$ cat config.mk
export PLATFORM = asap7
export DESIGN_NAME = mem_arbiter
export DESIGN_NICKNAME = d
export VERILOG_FILES = /design/src/rtl/mem_arbiter.sv
export SDC_FILE = /design/constraint.sdc
export NUM_CORES = 1
export LEC_CHECK = 0
export BUFFER_PORTS_ARGS = -buffer_cell BUFx2_ASAP7_75t_R
export CAP_MARGIN = 20
export CORE_MARGIN = 1
export CORE_UTILIZATION = 47
export CORNER = WC
export DETAILED_ROUTE_END_ITERATION = 10
export PLACE_DENSITY = 0.87
export RECOVER_POWER = 100
export SETUP_SLACK_MARGIN = 2.0
export SLEW_MARGIN = 20
export SYNTH_ARGS = -nofsm -noshare
export SYNTH_HDL_FRONTEND = slang
export SYNTH_SLANG_ARGS = --single-unit
$ cat constraint.sdc
# times in ps, capacitances in fF
create_clock -name clk -period 400 [get_ports clk]
set_input_delay 80 -clock clk [delete_from_list [all_inputs] [get_ports clk]]
set_output_delay 80 -clock clk [all_outputs]
set_load 5 [all_outputs]
$ cat src/rtl/mem_arbiter.sv
// mem_arbiter
//   Arbitrates a single shared memory port between an instruction-fetch
//   requester and a data requester. When both ask at once, the side that did
//   not win the previous grant goes next. A granted access waits for
//   mem_ready for up to WAIT_LIMIT cycles. If that wait runs out, the access
//   completes with zero read data and sets the sticky bus_err flag.
//
// Ports
//   clk                     rising-edge clock
//   rst                     asynchronous reset, active low
//   inst_req/addr           instruction-fetch request (read only)
//   inst_rdata/ack          fetch response; ack is a one-cycle pulse
//   data_req/addr/wen/wdata data request (wen = byte enables, 0 = read)
//   data_rdata/ack          data response; ack is a one-cycle pulse
//   mem_req/addr/wen/wdata  shared memory request, registered for the grant
//   mem_rdata/ready         shared memory response
//   stall                   freeze request while any requester is unserved
//   bus_err                 sticky timeout flag, cleared only by reset
module mem_arbiter #(
    parameter int WAIT_LIMIT = 255
) (
    input  logic        clk,
    input  logic        rst,

    input  logic        inst_req,
    input  logic [31:0] inst_addr,
    output logic [31:0] inst_rdata,
    output logic        inst_ack,

    input  logic        data_req,
    input  logic [31:0] data_addr,
    input  logic [3:0]  data_wen,
    input  logic [31:0] data_wdata,
    output logic [31:0] data_rdata,
    output logic        data_ack,

    output logic        mem_req,
    output logic [31:0] mem_addr,
    output logic [3:0]  mem_wen,
    output logic [31:0] mem_wdata,
    input  logic [31:0] mem_rdata,
    input  logic        mem_ready,

    output logic        stall,
    output logic        bus_err
);

    // Wait counter is never narrower than 8 bits, and wide enough for WAIT_LIMIT.
    localparam int CNT_W = ($clog2(WAIT_LIMIT + 1) > 8) ? $clog2(WAIT_LIMIT + 1) : 8;
    localparam logic [CNT_W-1:0] CNT_MAX = CNT_W'(WAIT_LIMIT);

    localparam logic [1:0] IDLE  = 2'd0;
    localparam logic [1:0] GNT_I = 2'd1;
    localparam logic [1:0] GNT_D = 2'd2;

    localparam logic LG_I = 1'b0;
    localparam logic LG_D = 1'b1;

    logic [1:0]       state;
    logic             last_grant;
    logic [CNT_W-1:0] wait_cnt;

    logic             inst_elig;
    logic             data_elig;
    logic             pick_d;
    logic             done;
    logic [31:0]      resp_data;

    // A side whose ack is high this cycle is not eligible. This keeps a
    // requester that holds req through its ack from being regranted at once.
    assign inst_elig = inst_req & ~inst_ack;
    assign data_elig = data_req & ~data_ack;

    // D wins if it is the only eligible side, or if both are eligible and I
    // had the previous grant.
    assign pick_d = data_elig & (~inst_elig | (last_grant == LG_I));

    assign stall = inst_elig | data_elig;

    // The access ends on mem_ready or on timeout. A timeout returns zero data.
    assign done      = mem_ready | (wait_cnt == CNT_MAX);
    assign resp_data = mem_ready ? mem_rdata : 32'h0;

    always_ff @(posedge clk or negedge rst) begin
        if (!rst) begin
            state      <= IDLE;
            last_grant <= LG_I;
            wait_cnt   <= '0;
            mem_req    <= 1'b0;
            mem_addr   <= 32'h0;
            mem_wen    <= 4'h0;
            mem_wdata  <= 32'h0;
            inst_ack   <= 1'b0;
            data_ack   <= 1'b0;
            inst_rdata <= 32'h0;
            data_rdata <= 32'h0;
            bus_err    <= 1'b0;
        end else begin
            inst_ack <= 1'b0;
            data_ack <= 1'b0;
            case (state)
                IDLE: begin
                    if (inst_elig | data_elig) begin
                        mem_req  <= 1'b1;
                        wait_cnt <= '0;
                        if (pick_d) begin
                            state      <= GNT_D;
                            last_grant <= LG_D;
                            mem_addr   <= data_addr;
                            mem_wen    <= data_wen;
                            mem_wdata  <= data_wdata;
                        end else begin
                            state      <= GNT_I;
                            last_grant <= LG_I;
                            mem_addr   <= inst_addr;
                            mem_wen    <= 4'h0;
                            mem_wdata  <= 32'h0;
                        end
                    end
                end
                GNT_I, GNT_D: begin
                    if (done) begin
                        state   <= IDLE;
                        mem_req <= 1'b0;
                        if (!mem_ready) begin
                            bus_err <= 1'b1;
                        end
                        if (state == GNT_I) begin
                            inst_rdata <= resp_data;
                            inst_ack   <= 1'b1;
                        end else begin
                            data_rdata <= resp_data;
                            data_ack   <= 1'b1;
                        end
                    end else begin
                        // wait_cnt is below CNT_MAX here, so it stops at
                        // CNT_MAX and cannot wrap.
                        wait_cnt <= wait_cnt + 1'b1;
                    end
                end
                default: begin
                    state   <= IDLE;
                    mem_req <= 1'b0;
                end
            endcase
        end
    end

endmodule

==> summary.md, run 1 <==
| Metric | Value |
|---|---|
| Yosys top cell area share | `53.1%` |
| H-tree levels | `4` |
| DR pass1 iterations | `4` |
| Final setup margin | `-11.2 ps` |
| Die height | `16.9 um` |
| Post-synth ARST share | `100%` |
| Inserted Clock Buffers | `17` |
| Max Slew Vio Count | `47` |
| Setup CP Type | `reg2reg` |
| Ys Warns | `1` |
| Worst Setup End Kind | `flip-flop` |
| GPL Wtd Cong | `0.554` |
| Share of cells above drive strength 1 | `44.4%` |
| Placed cells | `1145` |
| Root Driver | `BUFx4` |
| CTS clk-pin slew, worst paths | `25 ps` |
| R2R Path Start | `wait_cnt[2]` |
| DRC viols | `0` |
| Hold Crit Endpoint | `mem_wdata[12]` |
| Critical Path AT | `524 ps` |
| Critical Path RT | `513 ps` |
| Remaining Overflow, GRT | `0` |
| FP Rows | `55` |
| Worst-path cell chain | `OR4x2 -> OA21x2 -> OR3x2 -> BUFx3 -> AO32x1` |
| CP max-delay cell | `DFFASRHQNx1` |
| Drt via density | `6.89` |
| Type of the worst min-delay path | `in2reg` |
| RSZ-0062 raised after global routing | `true` |
| Outcome | `finished, violations left` |
| Fin. Hold Viols | `0` |
| Cell family with most CP delay | `simple AND/OR/NAND/NOR gates` |
| Vias post-DR | `8703` |
| Synth top area cells | `DFFASRHQNx1 (53%), AO32x1 (11%), BUFx2 (6.4%)` |
| First-pass GRT wire length | `4.13 mm` |
| DIE WIDTH | `16.9 um` |
| Startpoint types | `flip-flop` |
| Net switching power | `821 uW` |
| Switching share of power | `42.5%` |
| Vias in the first global route | `8034` |
| Antenna diodes | `0` |
| Final nets | `1278` |
| CTS tree | `done` |
| Core ar. | `221 um^2` |
| Worst skew pair latency | `126 ps` |
| Seq cells post-synth | `147` |
| Cell accounting for the most synthesized area | `DFFASRHQNx1` |
| Finished Layout Cells | `1264` |
| Logic pwr share | `53.4%` |
| Fillers | `1087` |
| Peak VDD IR | `4910 uV` |
| Mapped cell area | `105 um^2` |
| Min cycle time layout | `411 ps` |
| Worst Path Max Fanout | `7` |
| Reg2reg setup slack | `-11 ps` |
| Slowest Stage Delay on Critical Path | `95 ps` |
| Ports | `274` |
| Synth cell count leaders | `INVx1 (151), DFFASRHQNx1 (147), AO32x1 (102)` |
| Clock Path Buffers | `2` |
| Top FF cell, synth | `DFFASRHQNx1` |
| Wire per inst | `2.17 um` |
| Violated checks | `slew limit, setup timing` |
| Crit share post-route | `103%` |
| Post-Syn Area per Cell | `0.142 um^2` |
| Max Cap Viol | `0` |
| Post-synthesis cell type count | `24` |
| Post-DP Area | `126 um^2` |
| Hold WS | `11.5 ps` |
| Clock power frac | `16.6%` |
| Setup Viol. Count Final | `54` |
| RR Endpoint | `inst_rdata[28]` |
| DRT iter0 DRCs | `272` |
| IO buf count | `273` |
| Gr usage total | `11.2%` |
| R2R cell count | `5` |
| Post-Route WL | `2.74 mm` |
| Die area | `287 um^2` |
| Power Total | `1.93 mW` |
| Largest net degree at the start of global routing | `65` |
| Finished Cell Area | `138 um^2` |
| Area delta synth->final | `32.0%` |
| DP HPWL | `1.83 mm` |
| Cell Int Power | `1.11 mW` |
| Fin util | `62.5%` |
| Final ANT Viol Nets | `0` |
| Sequential Power Share | `30.0%` |
| Worst path bufs/invs | `1` |
| Hold path start | `data_wdata[12]` |
| Max Clk Rate | `2430 MHz` |
| CTS sink cnt | `147` |
| Synth Instances | `737` |
| LEAKAGE | `1290 nW` |
| Worst Hold Depth | `3` |
| Initial Util | `47.4%` |
| Rel. slew slack | `-5.04%` |
| Slew @ Worst Pin | `336 ps` |
| P per Cell Area | `14000 nW/um^2` |
| Top-count cell post-synth | `INVx1` |
| Fin Clk Skew | `10.2 ps` |
| Post-synthesis sequential area ratio | `53.1%` |
==> layout by cell type, fill, tap and decap left out, types with 2 or more instances in the layout <==
cell | synthesis | layout
BUFx8 | 0 | 2
OAI22x1 | 5 | 5
TIEHIx1 | 1 | 147
INVx4 | 0 | 4
BUFx6f | 6 | 13
BUFx2 | 92 | 369
OA21x2 | 36 | 36
AO21x1 | 73 | 73
BUFx4 | 0 | 2
AND3x1 | 6 | 6
CKINVDCx6p67 | 0 | 2
DFFASRHQNx1 | 147 | 147
OR3x2 | 2 | 2
OR4x2 | 2 | 2
AND2x2 | 7 | 7
BUFx5 | 0 | 2
INVx1 | 151 | 151
BUFx3 | 59 | 7
AO32x1 | 102 | 102
OA211x2 | 33 | 34
NAND2x1 | 4 | 3
CKINVDCx5p33 | 0 | 3
NOR2x1 | 3 | 3
BUFx12f | 0 | 2
BUFx10 | 0 | 16
==> power by group through the flow <==
stage,logic [mW],clock network (mW),registers [mW]
3_3_place_gp,0.986,0,0.585
6_report,1.03,0.320,0.580
2_1_floorplan,0.893,0,0.584
3_5_place_dp,0.995,0,0.588
4_1_cts,1.02,0.322,0.580
5_1_grt,1.07,0.334,0.587
==> area by class of cell <==
cell class                      instances  area [um^2]  share of cell area (%)
Tap cell                              110         3.21                    2.32
Clock inverter                         13         2.45                    1.77
Timing Repair Buffer                  395         30.4                    21.9
Tie cell                              147         6.43                    4.64
Inverter                              151         6.60                    4.77
Clock buffer                           19         3.72                    2.69
Multi-Input combinational cell        282         29.9                    21.6
Sequential cell                       147         55.7                    40.3
==> metrics by stage <==
step | worst slack (ps) | setup TNS, ps
after global placement | 5.52 | 0
after floorplan | -23.0 | -1315
after CTS | -12.1 | -12.1
after global routing | -23.6 | -701
final | -11.2 | -252
after detailed placement | -0.367 | -0.367
==> flip-flops by register name, summed over array words and instances, names as in the netlist <==
signal and cells:
data_ack 1, bus_err 1, inst_rdata 32, state 2, inst_ack 1, data_rdata 32, wait_cnt 8, mem_addr 32
mem_wen 4, mem_req 1, last_grant 1, mem_wdata 32
==> metal layers <==
metal	wire (um)	up-vias	global-route usage [%]	part of all wire, %
M2	827	4574	23.9	30
M4	457	135	5.71	17
M3	1330	903	22.3	49
M1	-	3091	-	-
M7	0	-	0	0
M6	0	0	0	0
M5	125	0	3.56	4.6
==> how the worst max path moves through the flow <==
stage | cells past startpoint | endpoint | start | slack, ps
global placement | 5 | wait_cnt[3] | wait_cnt[1] | 6
floorplan | 6 | inst_rdata[21] | wait_cnt[1] | -23
detailed placement | 5 | wait_cnt[3] | wait_cnt[2] | -0.4
CTS | 3 | stall | inst_ack | -12
global route | 3 | stall | inst_ack | -24
finish | 5 | inst_rdata[28] | wait_cnt[2] | -11
==> worst min-delay path, delay by kind of cell <==
kind	cells	cell delay, ps
buf+inv	2	49
compound gates	1	33
==> cells by family after synthesis <==
| family | Yosys count | share of synthesized area [%] |
|---|---|---|
| DFF | 147 | 53.1 |
| AOI/OAI and AO/OA | 252 | 25.7 |
| xor gates and xnor gates | 2 | 0.306 |
| buffers and inverters | 308 | 18.5 |
| and+or+nand+nor | 27 | 2.38 |
| other | 1 | 0.0417 |
==> timing repair <==
| action | CTS | global route |
|---|---|---|
| gates cloned | 2 | 4 |
| endpoints found under the hold margin | 147 | 0 |
| setup buffers | 5 | 5 |
| setup endpoints to repair | 7 | 115 |
| pin swaps | 2 | 6 |
| hold buffers | 71 | 0 |
No activity file was read; power rests on OpenSTA's default activity.
==> inputs of run 2 (changes only) <==
--- a/config.mk
+++ b/config.mk
@@ -14,6 +14,8 @@
 export PLACE_DENSITY = 0.87
 export RECOVER_POWER = 100
 export SETUP_SLACK_MARGIN = 2.0
+export SKIP_CTS_REPAIR_TIMING = 1
+export SKIP_LAST_GASP = 1
 export SLEW_MARGIN = 20
 export SYNTH_ARGS = -nofsm -noshare
 export SYNTH_HDL_FRONTEND = slang
==> constraint.sdc (replaced) <==
# times in ps, capacitances in fF
create_clock -name clk -period 400 [get_ports clk]
set_input_delay 80 -clock clk [delete_from_list [all_inputs] [get_ports clk]]
set_output_delay 80 -clock clk [all_outputs]
set_load 2 [all_outputs]
==> summary.md, run 2 (same netlist as run 1, synthesis figures left out) <==
| Metric | Value |
|---|---|
| Placed cells | `1137` |
| Worst Hold Depth | `3` |
| Crit share post-route | `106%` |
| Post-Route WL | `2.65 mm` |
| Critical Path AT | `345 ps` |
| Final nets | `1275` |
| Peak VDD IR | `4150 uV` |
| Root Driver | `BUFx4` |
| Finished Layout Cells | `1259` |
| Worst skew pair latency | `122 ps` |
| Setup CP Type | `reg2out` |
| Worst Path Max Fanout | `5` |
| Drt via density | `6.85` |
| FP Rows | `55` |
| Outcome | `finished, violations left` |
| Final setup margin | `-24.5 ps` |
| Inserted Clock Buffers | `17` |
| Largest net degree at the start of global routing | `65` |
| CTS tree | `done` |
| Antenna diodes | `0` |
| Core ar. | `221 um^2` |
| Most common cell after layout, fill and taps aside | `BUFx2` |
| IO buf count | `273` |
| LEAKAGE | `1270 nW` |
| Fillers | `1050` |
| CTS clk-pin slew, worst paths | `24 ps` |
| CTS sink cnt | `147` |
| Fin util | `61.9%` |
| DR pass1 iterations | `4` |
| Remaining Overflow, GRT | `0` |
| Most frequent cells in the layout | `BUFx2 (369), INVx1 (151), DFFASRHQNx1 (147), TIEHIx1 (147), AO32x1 (102)` |
| Vias post-DR | `8628` |
| R2R cell count | `6` |
| Initial Util | `47.4%` |
| Critical Path RT | `320 ps` |
| DP HPWL | `1.75 mm` |
| RSZ-0062 raised after global routing | `true` |
| Ports | `274` |
| DIE WIDTH | `16.9 um` |
| Clock Path Buffers | `2` |
| Wire per inst | `2.10 um` |
| Fin. Hold Viols | `0` |
| Gr usage total | `10.1%` |
| First-pass GRT wire length | `3.77 mm` |
| Type of the worst min-delay path | `in2reg` |
| Rel. slew slack | `12.8%` |
| Max Clk Rate | `2360 MHz` |
| DRT iter0 DRCs | `283` |
| Startpoint types | `flip-flop` |
| Vias in the first global route | `7508` |
| Slew @ Worst Pin | `279 ps` |
| H-tree levels | `4` |
| Fin Clk Skew | `8.23 ps` |
| P per Cell Area | `12600 nW/um^2` |
| Place WS | `7.48 ps` |
| Violated checks | `setup timing` |
| Setup Viol. Count Final | `89` |
| Die height | `16.9 um` |
| Max Slew Vio Count | `0` |
| Max Cap Viol | `0` |
| Share of cells above drive strength 1 | `44.0%` |
| Min cycle time layout | `425 ps` |
| Area delta synth->final | `30.6%` |
| Worst Setup End Kind | `primary output` |
| Die area | `287 um^2` |
| DRC viols | `0` |
| GPL Wtd Cong | `0.567` |
| Final ANT Viol Nets | `0` |
==> run 2: cell types whose count changed in the layout (fill, tap and decap cells not counted), sizes merged <==
cell / previous run / this run
CKINVDC: 5 / 2
BUF: 414 / 410
OA211: 34 / 33
INV: 159 / 162
==> run 2: critical path, cell delays in order (launching register included) <==
cell and delay (ps):
DFFASRHQNx1 100, AO22x2 61, BUFx12f 33, BUFx6f 26
==> run 2: area by class of cell <==
class	instances	area, um^2	area share (%)
Tie cell	147	6.43	4.70
Sequential cell	147	55.7	40.7
Inverter	151	6.60	4.82
Timing Repair Buffer	393	30.1	22.0
Clock inverter	13	1.69	1.24
Tap cell	110	3.21	2.34
Clock buffer	17	3.37	2.46
Multi-Input combinational cell	281	29.7	21.7
==> run 2: metal layers <==
layer | GRT usage (%) | vias to the layer above | wire length, um
M7 | 0 | - | 0
M6 | 0 | 0 | 0
M5 | 3.28 | 0 | 108
M4 | 5.42 | 133 | 466
M3 | 19.0 | 879 | 1270
M2 | 22.8 | 4536 | 800
M1 | - | 3080 | -
==> run 2: path summary, 6_finish.rpt <==
check	startpoint	slack (ps)	end
max	inst_ack	-25	stall
min	data_wdata[21]	17	mem_wdata[21]
max reg2reg	data_ack	-22	mem_addr[21]
min reg2reg	bus_err	84	bus_err
max in group asynchronous	rst	250	data_rdata[25]
min in group asynchronous	rst	66	data_ack
==> run 2: report_power, final <==
group          total [mW]  switching [mW]  internal [mW]
Clock               0.295           0.142          0.153
Combinational       0.841           0.446          0.394
Sequential          0.583          0.0469          0.535
==> run 2: metrics by stage <==
stage / total power [mW] / TNS, ps / area (um^2) / hold slack, ps
5_1_grt: 1.78 / -1745 / 137 / 8.93
4_1_cts: 1.69 / -88.0 / 130 / -38.0
3_5_place_dp: 1.39 / 0 / 125 / 80.4
3_3_place_gp: 1.38 / 0 / 125 / 81.9
6_report: 1.72 / -1092 / 137 / 16.8
2_1_floorplan: 1.31 / -1304 / 111 / 51.8
==> inputs of run 3 (changes only) <==
--- a/config.mk
+++ b/config.mk
@@ -13,9 +13,9 @@
 export DETAILED_ROUTE_END_ITERATION = 10
 export PLACE_DENSITY = 0.87
 export RECOVER_POWER = 100
+export REMOVE_ABC_BUFFERS = 1
 export SETUP_SLACK_MARGIN = 2.0
 export SKIP_CTS_REPAIR_TIMING = 1
-export SKIP_LAST_GASP = 1
 export SLEW_MARGIN = 20
 export SYNTH_ARGS = -nofsm -noshare
 export SYNTH_HDL_FRONTEND = slang
==> summary.md, run 3 (same netlist as run 1, synthesis figures left out) <==
| Metric | Value |
|---|---|
| Hold Crit Endpoint | `mem_wdata[25]` |
| RSZ-0062 raised after global routing | `true` |
| Vias in the first global route | `7460` |
| R2R Path Start | `inst_ack` |
| Min cycle time layout | `432 ps` |
| H-tree levels | `4` |
| DIE WIDTH | `16.9 um` |
| Type of the worst min-delay path | `in2reg` |
| Gr usage total | `10.3%` |
| CTS tree | `done` |
| CTS clk-pin slew, worst paths | `29 ps` |
| Placed cells | `1140` |
| FP Rows | `55` |
| Final nets | `1269` |
| First-pass GRT wire length | `3.81 mm` |
| Logic pwr share | `47.8%` |
| Worst Setup End Kind | `primary output` |
| Worst skew pair latency | `124 ps` |
| Most frequent cells in the layout | `BUFx2 (371), INVx1 (151), DFFASRHQNx1 (147), TIEHIx1 (147), AO32x1 (102)` |
| Cell Int Power | `1.09 mW` |
| Inserted Clock Buffers | `17` |
| Vias post-DR | `8646` |
| DRT iter0 DRCs | `263` |
| GPL Wtd Cong | `0.554` |
| Sequential Power Share | `33.1%` |
| Max Slew Vio Count | `46` |
| Drt via density | `6.89` |
| Startpoint types | `flip-flop` |
| Most common cell after layout, fill and taps aside | `BUFx2` |
| Setup CP Type | `reg2out` |
| IO buf count | `273` |
| Violated checks | `slew limit, setup timing` |
| Critical Path RT | `320 ps` |
| Worst Hold Depth | `3` |
| Clock Path Buffers | `2` |
| DR pass1 iterations | `4` |
| Reg2reg setup slack | `-7 ps` |
| Setup Viol. Count Final | `17` |
| Wire per inst | `2.13 um` |
| Outcome | `finished, violations left` |
| LEAKAGE | `1270 nW` |
| Crit share post-route | `108%` |
| Area delta synth->final | `31.9%` |
| Post-Route WL | `2.67 mm` |
| Die area | `287 um^2` |
| RR Endpoint | `mem_addr[3]` |
| R2R cell count | `7` |
| Antenna diodes | `0` |
| Clock power frac | `19.1%` |
| Critical Path AT | `352 ps` |
| Worst Path Max Fanout | `7` |
| Max Clk Rate | `2320 MHz` |
| Fin Clk Skew | `8.45 ps` |
| Share of cells above drive strength 1 | `43.8%` |
| Final setup margin | `-31.9 ps` |
| Ports | `274` |
| CTS sink cnt | `147` |
| Root Driver | `BUFx4` |
| Max Cap Viol | `0` |
| Setup TNS | `-81.4 ps` |
| Largest net degree at the start of global routing | `66` |
| Switching share of power | `37.9%` |
| Slew @ Worst Pin | `344 ps` |
| Net switching power | `665 uW` |
| Fin. Hold Viols | `0` |
| Peak VDD IR | `4500 uV` |
| Fillers | `1026` |
| Finished Layout Cells | `1255` |
| Hold path start | `data_wdata[25]` |
| Rel. slew slack | `-7.42%` |
| Final ANT Viol Nets | `0` |
| Initial Util | `47.4%` |
| Remaining Overflow, GRT | `0` |
| DP HPWL | `1.84 mm` |
| P per Cell Area | `12700 nW/um^2` |
| DRC viols | `0` |
| Die height | `16.9 um` |
| Core ar. | `221 um^2` |
-- run 3: cell count changes in the layout (fill, tap and decap cells not counted), moves of 3 or more --
cell | before | now
BUFx6f | 15 | 4
CKINVDCx8 | 0 | 4
INVx6 | 3 | 0
CKINVDCx10 | 0 | 3
-- run 3: layout make-up --
class | count | area (um^2) | share of cell area [%]
flip-flops and latches | 147 | 55.7 | 40.3
multi-input cells | 281 | 29.7 | 21.5
repair buffers | 387 | 29.5 | 21.3
inverters | 151 | 6.60 | 4.78
tie cells | 147 | 6.43 | 4.65
clock inverters | 15 | 3.70 | 2.68
clock buffers | 17 | 3.37 | 2.44
well taps | 110 | 3.21 | 2.32
-- run 3: through the flow --
step	setup WS, ps	hold slack, ps	utilization [%]	power [mW]	instance area (um^2)
6_report	-31.9	11.5	62.5	1.76	138
5_1_grt	-45.0	3.82	62.5	1.82	138
4_1_cts	-83.9	-33.0	59.5	1.73	132
3_5_place_dp	13.9	83.2	56.3	1.39	125
3_3_place_gp	17.1	81.6	56.3	1.38	125
2_1_floorplan	-278	51.8	-	1.11	98.5
-- run 3: layer usage --
layer  part of all wire [%]  track usage, %  wire (um)
M7                        0               0          0
M2                       31            23.2        819
M6                        0               0          0
M4                       19            6.56        503
M3                       46            18.5       1230
M5                      4.3            3.18        114
-- run 3: worst max-delay path by stage --
stage / slack (ps) / endpoint / from
finish: -32 / stall / inst_ack
global placement: 17 / mem_addr[10] / data_req
CTS: -84 / stall / inst_ack
global route: -45 / stall / inst_ack
floorplan: -278 / mem_wdata[0] / inst_ack
detailed placement: 14 / state[1] / state[0]
-- run 3: power groups by stage --
stage	logic, mW	clock network, mW	registers [mW]
2_1_floorplan	0.520	0	0.591
3_3_place_gp	0.796	0	0.585
3_5_place_dp	0.806	0	0.588
4_1_cts	0.809	0.337	0.581
5_1_grt	0.880	0.350	0.588
6_report	0.840	0.336	0.581
-- run 3: worst max-delay path, stage by stage, from the launching register on --
cell and delay (ps):
DFFASRHQNx1 103, AO22x2 62, BUFx12f 33, BUFx6f 26
